==> config.mk <==
export PLATFORM = ihp-sg13g2
export DESIGN_NAME = stack_ctrl
export DESIGN_NICKNAME = d
export VERILOG_FILES = /design/src/rtl/stack_ctrl.sv
export SDC_FILE = /design/constraint.sdc
export NUM_CORES = 1
export LEC_CHECK = 0
export ABC_AREA = 1
export BUFFER_PORTS_ARGS = -buffer_cell sg13g2_buf_2
export CAP_MARGIN = 40
export CORE_ASPECT_RATIO = 0.9
export CORE_UTILIZATION = 35
export DETAILED_ROUTE_END_ITERATION = 7
export GPL_TIMING_DRIVEN = 0
export SETUP_SLACK_MARGIN = 0.2
export SLEW_MARGIN = 20
export SYNTH_ARGS = -nofsm -noshare
export SYNTH_HDL_FRONTEND = slang
export SYNTH_SLANG_ARGS = --single-unit
==> constraint.sdc <==
create_clock -name clock -period 1.1 [get_ports clock]
set_input_delay 0.055 -clock clock [delete_from_list [all_inputs] [get_ports clock]]
set_output_delay 0.055 -clock clock [all_outputs]
set_load 0.005 [all_outputs]
==> src/rtl/stack_ctrl.sv <==
// Operand-stack sequencer: push/pop/replace/peek over req/ack onto a single-port sync RAM.
// Optional PEEK (op 11) is enabled by defining STACK_PEEK_EN; otherwise op 11 acks with no effect.
module stack_ctrl #(
  parameter int DATA_W = 16,
  parameter int ADDR_W = 5,
  parameter int DEPTH  = 32
) (
  input  logic              clock,
  input  logic              reset,
  input  logic              req,
  input  logic [1:0]        op,
  input  logic [DATA_W-1:0] wdata,
  output logic              ack,
  output logic [DATA_W-1:0] rdata,
  output logic              busy,
  output logic [ADDR_W:0]   count,
  output logic              empty,
  output logic              full,
  output logic              err_overflow,
  output logic              err_underflow,
  output logic              mem_en,
  output logic              mem_wren,
  output logic [ADDR_W-1:0] mem_addr,
  output logic [DATA_W-1:0] mem_wdata,
  input  logic [DATA_W-1:0] mem_rdata
);

  typedef enum logic [2:0] {
    S_IDLE    = 3'd0,
    S_WR      = 3'd1,
    S_RD      = 3'd2,
    S_RD_WAIT = 3'd3,
    S_ACK     = 3'd4
  } state_t;

  localparam logic [1:0]        OP_PUSH    = 2'b00;
  localparam logic [1:0]        OP_POP     = 2'b01;
  localparam logic [1:0]        OP_REPLACE = 2'b10;
  localparam logic [1:0]        OP_PEEK    = 2'b11;
  localparam logic [ADDR_W:0]   CNT_ONE    = {{ADDR_W{1'b0}}, 1'b1};
  localparam logic [ADDR_W-1:0] ADDR_ONE   = {{(ADDR_W-1){1'b0}}, 1'b1};
  localparam logic [ADDR_W:0]   CNT_FULL   = (ADDR_W+1)'(DEPTH);

  state_t              state_r, next_state_s;
  logic [1:0]          op_r;
  logic [ADDR_W:0]     count_r, count_next_s;
  logic [DATA_W-1:0]   rdata_r;
  logic                ack_r, busy_r, empty_r, full_r, ovf_r, unf_r;
  logic                mem_en_r, mem_wren_r;
  logic [ADDR_W-1:0]   mem_addr_r;
  logic [DATA_W-1:0]   mem_wdata_r;
  logic                ovf_s, unf_s, mem_en_s, mem_wren_s;
  logic [ADDR_W-1:0]   mem_addr_s, top_addr_s;
  logic [DATA_W-1:0]   mem_wdata_s;

  assign top_addr_s = count_r[ADDR_W-1:0] - ADDR_ONE;

  // Next-state, pointer update and next-cycle RAM command (RAM outputs are registered from these)
  always_comb begin
    next_state_s = state_r;
    count_next_s = count_r;
    ovf_s        = 1'b0;
    unf_s        = 1'b0;
    mem_en_s     = 1'b0;
    mem_wren_s   = 1'b0;
    mem_addr_s   = {ADDR_W{1'b0}};
    mem_wdata_s  = {DATA_W{1'b0}};
    case (state_r)
      S_IDLE: begin
        if (req) begin
          case (op)
            OP_PUSH: begin
              if (full_r) begin
                next_state_s = S_ACK;
                ovf_s        = 1'b1;
              end else begin
                next_state_s = S_WR;
                mem_en_s     = 1'b1;
                mem_wren_s   = 1'b1;
                mem_addr_s   = count_r[ADDR_W-1:0];
                mem_wdata_s  = wdata;
              end
            end
            OP_POP: begin
              if (empty_r) begin
                next_state_s = S_ACK;
                unf_s        = 1'b1;
              end else begin
                next_state_s = S_RD;
                mem_en_s     = 1'b1;
                mem_addr_s   = top_addr_s;
              end
            end
            OP_REPLACE: begin
              if (empty_r) begin
                next_state_s = S_ACK;
                unf_s        = 1'b1;
              end else begin
                next_state_s = S_WR;
                mem_en_s     = 1'b1;
                mem_wren_s   = 1'b1;
                mem_addr_s   = top_addr_s;
                mem_wdata_s  = wdata;
              end
            end
            OP_PEEK: begin
`ifdef STACK_PEEK_EN
              if (empty_r) begin
                next_state_s = S_ACK;
                unf_s        = 1'b1;
              end else begin
                next_state_s = S_RD;
                mem_en_s     = 1'b1;
                mem_addr_s   = top_addr_s;
              end
`else
              next_state_s = S_ACK;
`endif
            end
            default: next_state_s = S_ACK;
          endcase
        end else begin
          next_state_s = S_IDLE;
        end
      end
      S_WR: begin
        next_state_s = S_ACK;
        if (op_r == OP_PUSH) begin
          count_next_s = count_r + CNT_ONE;
        end else begin
          count_next_s = count_r;
        end
      end
      S_RD: begin
        next_state_s = S_RD_WAIT;
        if (op_r == OP_POP) begin
          count_next_s = count_r - CNT_ONE;
        end else begin
          count_next_s = count_r;
        end
      end
      S_RD_WAIT: next_state_s = S_ACK;
      S_ACK:     next_state_s = S_IDLE;
      default:   next_state_s = S_IDLE;
    endcase
  end

  // State, pointer, status flags and registered RAM/handshake outputs
  always_ff @(posedge clock) begin
    if (reset) begin
      state_r     <= S_IDLE;
      op_r        <= 2'b00;
      count_r     <= {(ADDR_W+1){1'b0}};
      rdata_r     <= {DATA_W{1'b0}};
      ack_r       <= 1'b0;
      busy_r      <= 1'b0;
      empty_r     <= 1'b1;
      full_r      <= 1'b0;
      ovf_r       <= 1'b0;
      unf_r       <= 1'b0;
      mem_en_r    <= 1'b0;
      mem_wren_r  <= 1'b0;
      mem_addr_r  <= {ADDR_W{1'b0}};
      mem_wdata_r <= {DATA_W{1'b0}};
    end else begin
      state_r     <= next_state_s;
      count_r     <= count_next_s;
      empty_r     <= (count_next_s == {(ADDR_W+1){1'b0}});
      full_r      <= (count_next_s == CNT_FULL);
      ack_r       <= (next_state_s == S_ACK);
      busy_r      <= (next_state_s != S_IDLE);
      ovf_r       <= ovf_s;
      unf_r       <= unf_s;
      mem_en_r    <= mem_en_s;
      mem_wren_r  <= mem_wren_s;
      mem_addr_r  <= mem_addr_s;
      mem_wdata_r <= mem_wdata_s;
      if (state_r == S_IDLE && req) begin
        op_r <= op;
      end
      // RAM data is valid the cycle after RD presented the address
      if (state_r == S_RD_WAIT) begin
        rdata_r <= mem_rdata;
      end
    end
  end

  assign ack           = ack_r;
  assign rdata         = rdata_r;
  assign busy          = busy_r;
  assign count         = count_r;
  assign empty         = empty_r;
  assign full          = full_r;
  assign err_overflow  = ovf_r;
  assign err_underflow = unf_r;
  assign mem_en        = mem_en_r;
  assign mem_wren      = mem_wren_r;
  assign mem_addr      = mem_addr_r;
  assign mem_wdata     = mem_wdata_r;

endmodule

==> results.sh, run 1 <==
export IMPL_report_final_setup_viol=6
export IMPL_top_layer_used="Metal4"
export IMPL_crit_type="reg2reg"
export IMPL_ys_ff_latch=55
export IMPL_synthXorXnorAreaFrac_pct=0.669
export IMPL_finalCriticalPeriod_ns=1.13
export IMPL_skew_ns=0.00942
export IMPL_hold_class="in2reg"
export IMPL_gp_congestion=0.555
export IMPL_power_density_mw_per_mm2=590
export IMPL_ys_types=28
export IMPL_h_tree_depth=3
export IMPL_track_usage_pct=6.41
export IMPL_p_total_w=0.00414
export IMPL_failed_checks="negative setup slack"
export IMPL_final_hold_violation_count=0
export IMPL_cts_sinks=55
export IMPL_vias=2269
export IMPL_first_pass_iters=4
export IMPL_critPathMaxFanout=7
export IMPL_fin_crit_sh_pct=103
export IMPL_yosysMostFrequentCell="dfrbpq_1"
export IMPL_floorplan_initialDensity_pct=36.3
export IMPL_ant_nets=0
export IMPL_synth_area_top_cells="dfrbpq_1 62%, a21oi_1 5.4%, nand2_1 5.0%, o21ai_1 4.6%, inv_1 3.9%"
export IMPL_yosys_area_top_type_share_pct=62.1
export IMPL_yosys_area_share_simple_pct=20.3
export IMPL_crit_family="simple AND/OR/NAND/NOR gates"
export IMPL_drv_fanout=0
export IMPL_grt_max_degree=9
export IMPL_wl_metal4_um=178
export IMPL_fmax_mhz=882
export IMPL_syn_cell_area_mm2=0.00434
export IMPL_hpwl_um=6810
export IMPL_design_portCount=88
export IMPL_drt_initial_drc_count=114
export IMPL_layout_drive_gt1_share_pct=37.4
export IMPL_drc=0
export IMPL_synthMuxAreaShare_pct=0
export IMPL_area_delta_synth_final_pct=61.6
export IMPL_slowest_stage="dfrbpq_2"
export IMPL_yosys_warnings=1
export IMPL_seq_area_frac_synth_pct=62.1
export IMPL_cts_made_buffers=9
export IMPL_final_core_util_pct=58.7
export IMPL_outcome="complete, but fails checks"
export IMPL_n_antenna_cell=0
export IMPL_grt_pass1_vias=2337
export IMPL_yosysTopAreaCell="dfrbpq_1"
export IMPL_cap_violations=0
export IMPL_setup_ws_ns=-0.0341
export IMPL_endpoint_kind="register"
export IMPL_wl_um=10100
export IMPL_synth_compound_area_share_pct=10.3
export IMPL_rows=27
export IMPL_worst_pin_slew_ns=0.229
export IMPL_cp_required_ns=1.24
export IMPL_synth_comb_area_leader="simple AND/OR/NAND/NOR gates"
export IMPL_ys_top_cells_by_count="55 x dfrbpq_1, 31 x inv_1, 30 x nand2_1"
export IMPL_drv_slew=0
export IMPL_worst_ep_arrival_time_ns=1.27
export IMPL_ir_drop_v=0.00584
export IMPL_tritoncts="done"
export IMPL_wl_per_cell_um=21.0
export IMPL_maxSlewHeadroom_pct=90.9
export IMPL_die_h_um=141
export IMPL_critPathMaxStageDelay_ns=0.22
export IMPL_io_buffers=86
export IMPL_syn_avg_cell_area_um2=17.5
export IMPL_power_leakage_nw=358
export IMPL_crit_buf_inv=4
export IMPL_cts_clk_slew_worst_paths_ns=0.06
export IMPL_wl_metal2_um=5920
export IMPL_nets=517
export IMPL_core_mm2=0.0120
export IMPL_worstSkewPairLatency_ns=0.24
export IMPL_path_cells="inv_8 -> nand3_1 -> nor2b_2 -> buf_1 -> buf_1 -> nand3_1 -> nand3_1 -> buf_1 -> and2_1"
export IMPL_grt_overflow=0
export IMPL_antenna_found_initial=0
export IMPL_rsz0062_at_grt="yes"
export IMPL_drt_vias_per_instance=4.69
export IMPL_die_area_mm2=0.0214
export IMPL_netlist_instances=248
export IMPL_cts_root_buf="buf_4"
export IMPL_cts_path_max_buffers=2
export IMPL_die_w_um=152
export IMPL_wl_metal3_um=4040
export IMPL_startpoint_type="register"
export IMPL_grt_pass1_wl_um=15400
export IMPL_hold_worst_slack_ns=0.0677
export IMPL_synth_ff_type="dfrbpq_1"
export IMPL_taps=0
export IMPL_tns_ns=-0.0934
## state kept, by name, indices dropped and copies added, names as in the netlist, 2 cells and up
name and cells:
mem_wdata 16, rdata 16, mem_addr 5, count 6
op_r 2, state_r 3
## logic make-up after synthesis
group / Yosys count
DFF: 55
and+or+nand+nor: 99
xor gates and xnor gates: 2
other: 1
AOI/OAI and AO/OA: 49
buffers and inverters: 42
## worst min-delay path, delay by kind of cell
family | cells | cell delay [ns]
buffers and inverters | 1 | 0.09
AO/OA/AOI/OAI | 2 | 0.14
## per-stage QoR
step | instances | cell area [um2] | setup WS, ns
final | 484 | 7010 | -0.0341
after global routing | 484 | 7010 | -0.130
after CTS | 476 | 6860 | -0.00170
after detailed placement | 395 | 5600 | -0.267
after global placement | 388 | 5550 | -0.115
after floorplan | 302 | 4770 | 0.0969
## metal layers
metal | GRT usage [%] | vias up
Metal3 | 9.20 | 39
Metal1 | - | 1258
Metal4 | 0 | 0
Metal2 | 17.6 | 972
Metal5 | 0 | -
## timing repair
item,CTS,global route
pin swaps,17,11
resized for setup,53,21
setup buffers,33,8
endpoints found under the setup margin,53,55
hold buffers,33,0
hold endpoints to repair,33,0
## layout by cell type, fill, tap and decap left out, types with 10 or more instances in the layout
cell,instances
a21oi_1,15
a21oi_2,11
buf_1,37
buf_2,97
buf_4,10
dfrbpq_1,49
dlygate4sd3_1,33
inv_1,29
nand2_1,22
nor2_2,11
nor2b_2,12
o21ai_1,22
tiehi,55
## final cells by class
| type | count | area [um2] |
|---|---|---|
| Buffer | 7 | 111 |
| Timing Repair Buffer | 167 | 1880 |
| Clock inverter | 1 | 5.44 |
| Multi-Input combinational cell | 150 | 1530 |
| Tie cell | 55 | 399 |
| Clock buffer | 14 | 167 |
| Inverter | 35 | 221 |
| Sequential cell | 55 | 2710 |
| Fill cell | 654 | 4940 |
## report_power, final
group / internal [W] / switching [W]
Combinational: 0.000288 / 0.000240
Sequential: 0.00278 / 0.0000335
Clock: 0.000356 / 0.000438
## worst paths after layout
path                                             from  slack, ns                    to  depth (start not counted)
worst max-delay path            state_r[0]$_SDFF_PP0_      -0.03   count[4]$_SDFF_PP0_                          9
worst min-delay path                            op[1]       0.07  op_r[1]$_SDFFE_PP0P_                          3
worst max register to register  state_r[0]$_SDFF_PP0_      -0.03   count[4]$_SDFF_PP0_                          9
worst min register to register   op_r[0]$_SDFFE_PP0P_       0.31  op_r[0]$_SDFFE_PP0P_                          2
Note: power is estimated with default switching activity, not from simulation.
==> run 2, diff against run 1 <==
==> constraint.sdc (replaced) <==
create_clock -name clock -period 1.1 [get_ports clock]
set_input_delay 0.11 -clock clock [delete_from_list [all_inputs] [get_ports clock]]
set_output_delay 0.11 -clock clock [all_outputs]
set_load 0.005 [all_outputs]
==> results.sh, run 2 (synthesis gave the netlist of run 1 again) <==
export IMPL_worstSkewPairLatency_ns=0.24
export IMPL_wl_um=9660
export IMPL_vias=2170
export IMPL_crit_buf_inv=4
export IMPL_final_common_cell="buf_2"
export IMPL_area_delta_synth_final_pct=51.9
export IMPL_fillerInstances=698
export IMPL_cts_made_buffers=9
export IMPL_first_pass_iters=4
export IMPL_core_mm2=0.0120
export IMPL_cts_clk_slew_worst_paths_ns=0.06
export IMPL_cap_violations=0
export IMPL_finalCriticalPeriod_ns=1.15
export IMPL_critPathMaxFanout=7
export IMPL_cp_required_ns=1.23
export IMPL_critPathMaxStageDelay_ns=0.22
export IMPL_p_total_w=0.00406
export IMPL_crit_family="simple AND/OR/NAND/NOR gates"
export IMPL_grt_pass1_vias=2200
export IMPL_io_buffers=86
export IMPL_fmax_mhz=873
export IMPL_die_h_um=141
export IMPL_die_area_mm2=0.0214
export IMPL_failed_checks="negative setup slack"
export IMPL_path_cells="inv_2 -> nand3_1 -> nor2b_2 -> buf_1 -> buf_1 -> nand3_1 -> nand3_1 -> buf_1 -> and2_1"
export IMPL_nets=493
export IMPL_ff2ff_path_depth=9
export IMPL_floorplan_initialDensity_pct=36.3
export IMPL_worst_ep_arrival_time_ns=1.27
export IMPL_cts_sinks=55
export IMPL_crit_type="reg2reg"
export IMPL_fin_crit_sh_pct=104
export IMPL_layout_drive_gt1_share_pct=38.5
export IMPL_r2r_start="state_r[2]$_SDFF_PP0_"
export IMPL_setup_ws_ns=-0.0455
export IMPL_hold_class="in2reg"
export IMPL_outcome="complete, but fails checks"
export IMPL_wl_per_cell_um=21.0
export IMPL_drt_vias_per_instance=4.72
export IMPL_drt_initial_drc_count=109
export IMPL_power_density_mw_per_mm2=616
export IMPL_rsz0062_at_grt="yes"
export IMPL_drc=0
export IMPL_gp_congestion=0.555
export IMPL_grt_overflow=0
export IMPL_die_w_um=152
export IMPL_report_final_setup_viol=6
export IMPL_startpoint_type="register"
export IMPL_cts_path_max_buffers=2
export IMPL_h_tree_depth=3
export IMPL_track_usage_pct=5.87
export IMPL_final_hold_violation_count=0
export IMPL_ant_nets=0
export IMPL_slowest_stage="dfrbpq_2"
export IMPL_grt_pass1_wl_um=14000
export IMPL_crit_cells=9
export IMPL_skew_ns=0.00975
export IMPL_drv_slew=0
export IMPL_worst_pin_slew_ns=0.229
export IMPL_endpoint_kind="register"
export IMPL_tritoncts="done"
export IMPL_rows=27
export IMPL_design_portCount=88
export IMPL_holdPathStages=2
export IMPL_crit_start="state_r[2]$_SDFF_PP0_"
export IMPL_hpwl_um=6810
export IMPL_drv_fanout=0
export IMPL_n_antenna_cell=0
export IMPL_ir_drop_v=0.00612
export IMPL_final_cell_mix="96 x buf_2, 55 x tiehi, 49 x dfrbpq_1, 38 x buf_1, 29 x inv_1"
export IMPL_grt_max_degree=9
export IMPL_final_core_util_pct=55.1
export IMPL_maxSlewHeadroom_pct=90.9
export IMPL_taps=0
export IMPL_antenna_found_initial=0
export IMPL_power_leakage_nw=370
export IMPL_cts_root_buf="buf_4"
export IMPL_min_from="wdata[5]"
-- run 2: cell types whose count changed in the layout (fill, tap and decap cells not counted), sizes merged --
| cell | change |
|---|---|
| dlygate4sd3 | -23 |
| buf | -1 |
-- run 2: stage by stage --
stage	setup slack [ns]	instances	cell area, um2	TNS (ns)	hold WS (ns)
3_5_place_dp	-0.267	395	5600	-3.63	0.264
4_1_cts	-0.00170	443	6320	-0.00170	0.00338
6_report	-0.0455	460	6590	-0.138	0.0258
5_1_grt	-0.133	460	6590	-2.22	0.000231
2_1_floorplan	0.0969	302	4770	0	0.200
3_3_place_gp	-0.115	388	5550	-0.561	0.263
-- run 2: cell type report --
cell class,count,area [um2],area share [%]
Sequential cell,55,2710,41.0
Buffer,7,125,1.90
Multi-Input combinational cell,150,1520,23.0
Clock buffer,14,167,2.53
Inverter,35,218,3.30
Tie cell,55,399,6.06
Clock inverter,1,5.44,0.0826
Timing Repair Buffer,143,1460,22.1
-- run 2: final timing paths --
path                                                end  slack, ns
worst max register to register      count[4]$_SDFF_PP0_      -0.05
worst max-delay path                count[4]$_SDFF_PP0_      -0.05
worst min register to register     op_r[0]$_SDFFE_PP0P_       0.32
worst min-delay path            mem_wdata[5]$_SDFF_PP0_       0.03
-- run 2: metal layers --
layer,GRT usage (%),wire [um],vias to the layer above
Metal1,-,-,1211
Metal2,14.9,5540,935
Metal3,9.31,4020,24
Metal4,0,102,0
Metal5,0,0,-
-- run 2: worst register-to-register path: stages (launching register included) --
cell      delay [ns]
dfrbpq_2        0.22
inv_2           0.04
nand3_1         0.13
nor2b_2         0.15
buf_1           0.10
buf_1           0.06
nand3_1         0.09
nand3_1         0.09
buf_1           0.08
and2_1          0.07
-- run 2: what timing repair did --
| action | CTS | global route |
|---|---|---|
| resized for setup | 53 | 14 |
| hold buffers | 0 | 10 |
| pin swaps | 17 | 9 |
| setup endpoints to repair | 53 | 55 |
| endpoints found under the hold margin | 0 | 10 |
| setup buffers | 33 | 7 |
-- run 2: where the power goes --
part / switching (W) / internal (W)
Sequential: 0.0000345 / 0.00278
Clock: 0.000427 / 0.000356
Combinational: 0.000229 / 0.000232
Total: 0.000691 / 0.00337
==> run 3, diff against run 2 <==
- clock period: 1.1 -> 0.9 ns (I/O delays scaled with it)
==> results.sh, run 3 (synthesis gave the netlist of run 1 again) <==
export IMPL_outcome="complete, but fails checks"
export IMPL_failed_checks="negative setup slack"
export IMPL_drc=0
export IMPL_hold_worst_slack_ns=0.0202
export IMPL_worstSkewPairLatency_ns=0.23
export IMPL_grt_overflow=0
export IMPL_fmax_mhz=855
export IMPL_core_mm2=0.0120
export IMPL_power_density_mw_per_mm2=741
export IMPL_grt_pass1_wl_um=14200
export IMPL_die_h_um=141
export IMPL_layout_drive_gt1_share_pct=38.2
export IMPL_fin_crit_sh_pct=130
export IMPL_critPathMaxFanout=4
export IMPL_slowest_stage="dfrbpq_2"
export IMPL_die_area_mm2=0.0214
export IMPL_ir_drop_v=0.0147
export IMPL_worst_ep_arrival_time_ns=1.28
export IMPL_design_portCount=88
export IMPL_crit_family="simple AND/OR/NAND/NOR gates"
export IMPL_hpwl_um=6910
export IMPL_grt_pass1_vias=2216
export IMPL_track_usage_pct=5.92
export IMPL_power_leakage_nw=373
export IMPL_regToRegEndpoint="busy$_SDFF_PP0_"
export IMPL_holdPathEnd="rdata[13]$_SDFFE_PP0P_"
export IMPL_path_cells="inv_8 -> buf_1 -> nand4_1 -> nor2_2 -> inv_2 -> nor2_2 -> buf_1 -> buf_1 -> buf_2 -> or3_1"
export IMPL_h_tree_depth=3
export IMPL_report_final_setup_viol=54
export IMPL_finalNonFillerCells=469
export IMPL_ant_nets=0
export IMPL_cts_clk_slew_worst_paths_ns=0.05
export IMPL_cp_required_ns=1.01
export IMPL_final_seq_area_mm2=0.00271
export IMPL_multiInputGateArea_mm2=0.00150
export IMPL_ff2ff_path_depth=10
export IMPL_tns_ns=-9.14
export IMPL_drv_fanout=0
export IMPL_first_pass_iters=4
export IMPL_floorplan_initialDensity_pct=36.3
export IMPL_skew_ns=0.00900
export IMPL_setup_ws_ns=-0.270
export IMPL_holdPathStages=3
export IMPL_cpMostUsedCell="buf_1"
export IMPL_final_cell_mix="100 x buf_2, 55 x tiehi, 47 x dfrbpq_1, 32 x buf_1, 30 x inv_1"
export IMPL_cts_root_buf="buf_4"
export IMPL_crit_type="reg2reg"
export IMPL_cts_made_buffers=9
export IMPL_critPathMaxStageDelay_ns=0.22
export IMPL_ff2ff_setup_slack_ns=-0.27
export IMPL_die_w_um=152
export IMPL_drv_slew=0
export IMPL_drt_vias_per_instance=4.74
export IMPL_antenna_found_initial=0
export IMPL_drt_initial_drc_count=146
export IMPL_rows=27
export IMPL_fillerInstances=646
export IMPL_tritoncts="done"
export IMPL_min_from="mem_rdata[13]"
export IMPL_taps=0
export IMPL_cts_sinks=55
export IMPL_final_common_cell="buf_2"
export IMPL_finalCriticalPeriod_ns=1.17
export IMPL_io_buffers=86
export IMPL_crit_buf_inv=6
export IMPL_rsz0062_at_grt="yes"
export IMPL_nets=502
export IMPL_vias=2225
export IMPL_hold_class="in2reg"
export IMPL_wl_per_cell_um=21.0
export IMPL_p_total_w=0.00498
export IMPL_worst_pin_slew_ns=0.226
export IMPL_endpoint_kind="register"
export IMPL_r2r_start="state_r[0]$_SDFF_PP0_"
export IMPL_startpoint_type="register"
export IMPL_gp_congestion=0.543
export IMPL_grt_max_degree=9
export IMPL_maxSlewHeadroom_pct=91.0
export IMPL_cap_violations=0
export IMPL_final_hold_violation_count=0
export IMPL_area_delta_synth_final_pct=55.1
export IMPL_place_inst=395
export IMPL_n_antenna_cell=0
export IMPL_wl_um=9830
export IMPL_cts_path_max_buffers=2
-- run 3: power breakdown --
group	switching [W]	internal (W)
logic	0.000283	0.000310
clock network	0.000514	0.000435
registers	0.0000409	0.00340
-- run 3: metrics by stage --
| stage | setup WS [ns] | utilization, % | cell area (um2) |
|---|---|---|---|
| 2_1_floorplan | -0.102 | - | 4770 |
| 3_3_place_gp | -0.310 | 46.5 | 5550 |
| 3_5_place_dp | -0.447 | 46.9 | 5600 |
| 4_1_cts | -0.206 | 52.9 | 6320 |
| 5_1_grt | -0.328 | 56.3 | 6730 |
| 6_report | -0.270 | 56.3 | 6730 |
-- run 3: per-layer routing --
metal | wire, um | GRT usage, %
Metal5 | 0 | 0
Metal4 | 138 | 0
Metal3 | 4050 | 9.51
Metal2 | 5640 | 14.9
-- run 3: cell type report --
type / instances / share of cell area, %
Sequential cell: 55 / 40.3
Timing Repair Buffer: 152 / 24.3
Multi-Input combinational cell: 150 / 22.3
Tie cell: 55 / 5.93
Inverter: 35 / 3.21
Clock buffer: 14 / 2.48
Buffer: 7 / 1.43
Clock inverter: 1 / 0.0809
-- run 3: repair_timing --
action | in CTS | in global routing
hold endpoints to repair | 5 | 17
resized for setup | 44 | 21
pin swaps | 14 | 9
endpoints found under the setup margin | 59 | 60
hold buffers | 5 | 17
setup buffers | 29 | 8
-- run 3: how the worst max path moves through the flow --
stage | endpoint | slack (ns) | from | depth (start not counted)
2_1_floorplan | empty$_SDFF_PP1_ | -0.10 | state_r[0]$_SDFF_PP0_ | 9
3_3_place_gp | full$_SDFF_PP0_ | -0.31 | state_r[2]$_SDFF_PP0_ | 8
3_5_place_dp | mem_wdata[13]$_SDFF_PP0_ | -0.45 | state_r[0]$_SDFF_PP0_ | 9
4_1_cts | full$_SDFF_PP0_ | -0.21 | state_r[0]$_SDFF_PP0_ | 8
5_1_grt | busy$_SDFF_PP0_ | -0.33 | state_r[0]$_SDFF_PP0_ | 10
6_report | busy$_SDFF_PP0_ | -0.27 | state_r[0]$_SDFF_PP0_ | 10
-- run 3: worst min-delay path: cells and delay by family --
family / cells / cell delay [ns]
buffers and inverters: 2 / 0.09
AO/OA/AOI/OAI: 1 / 0.05
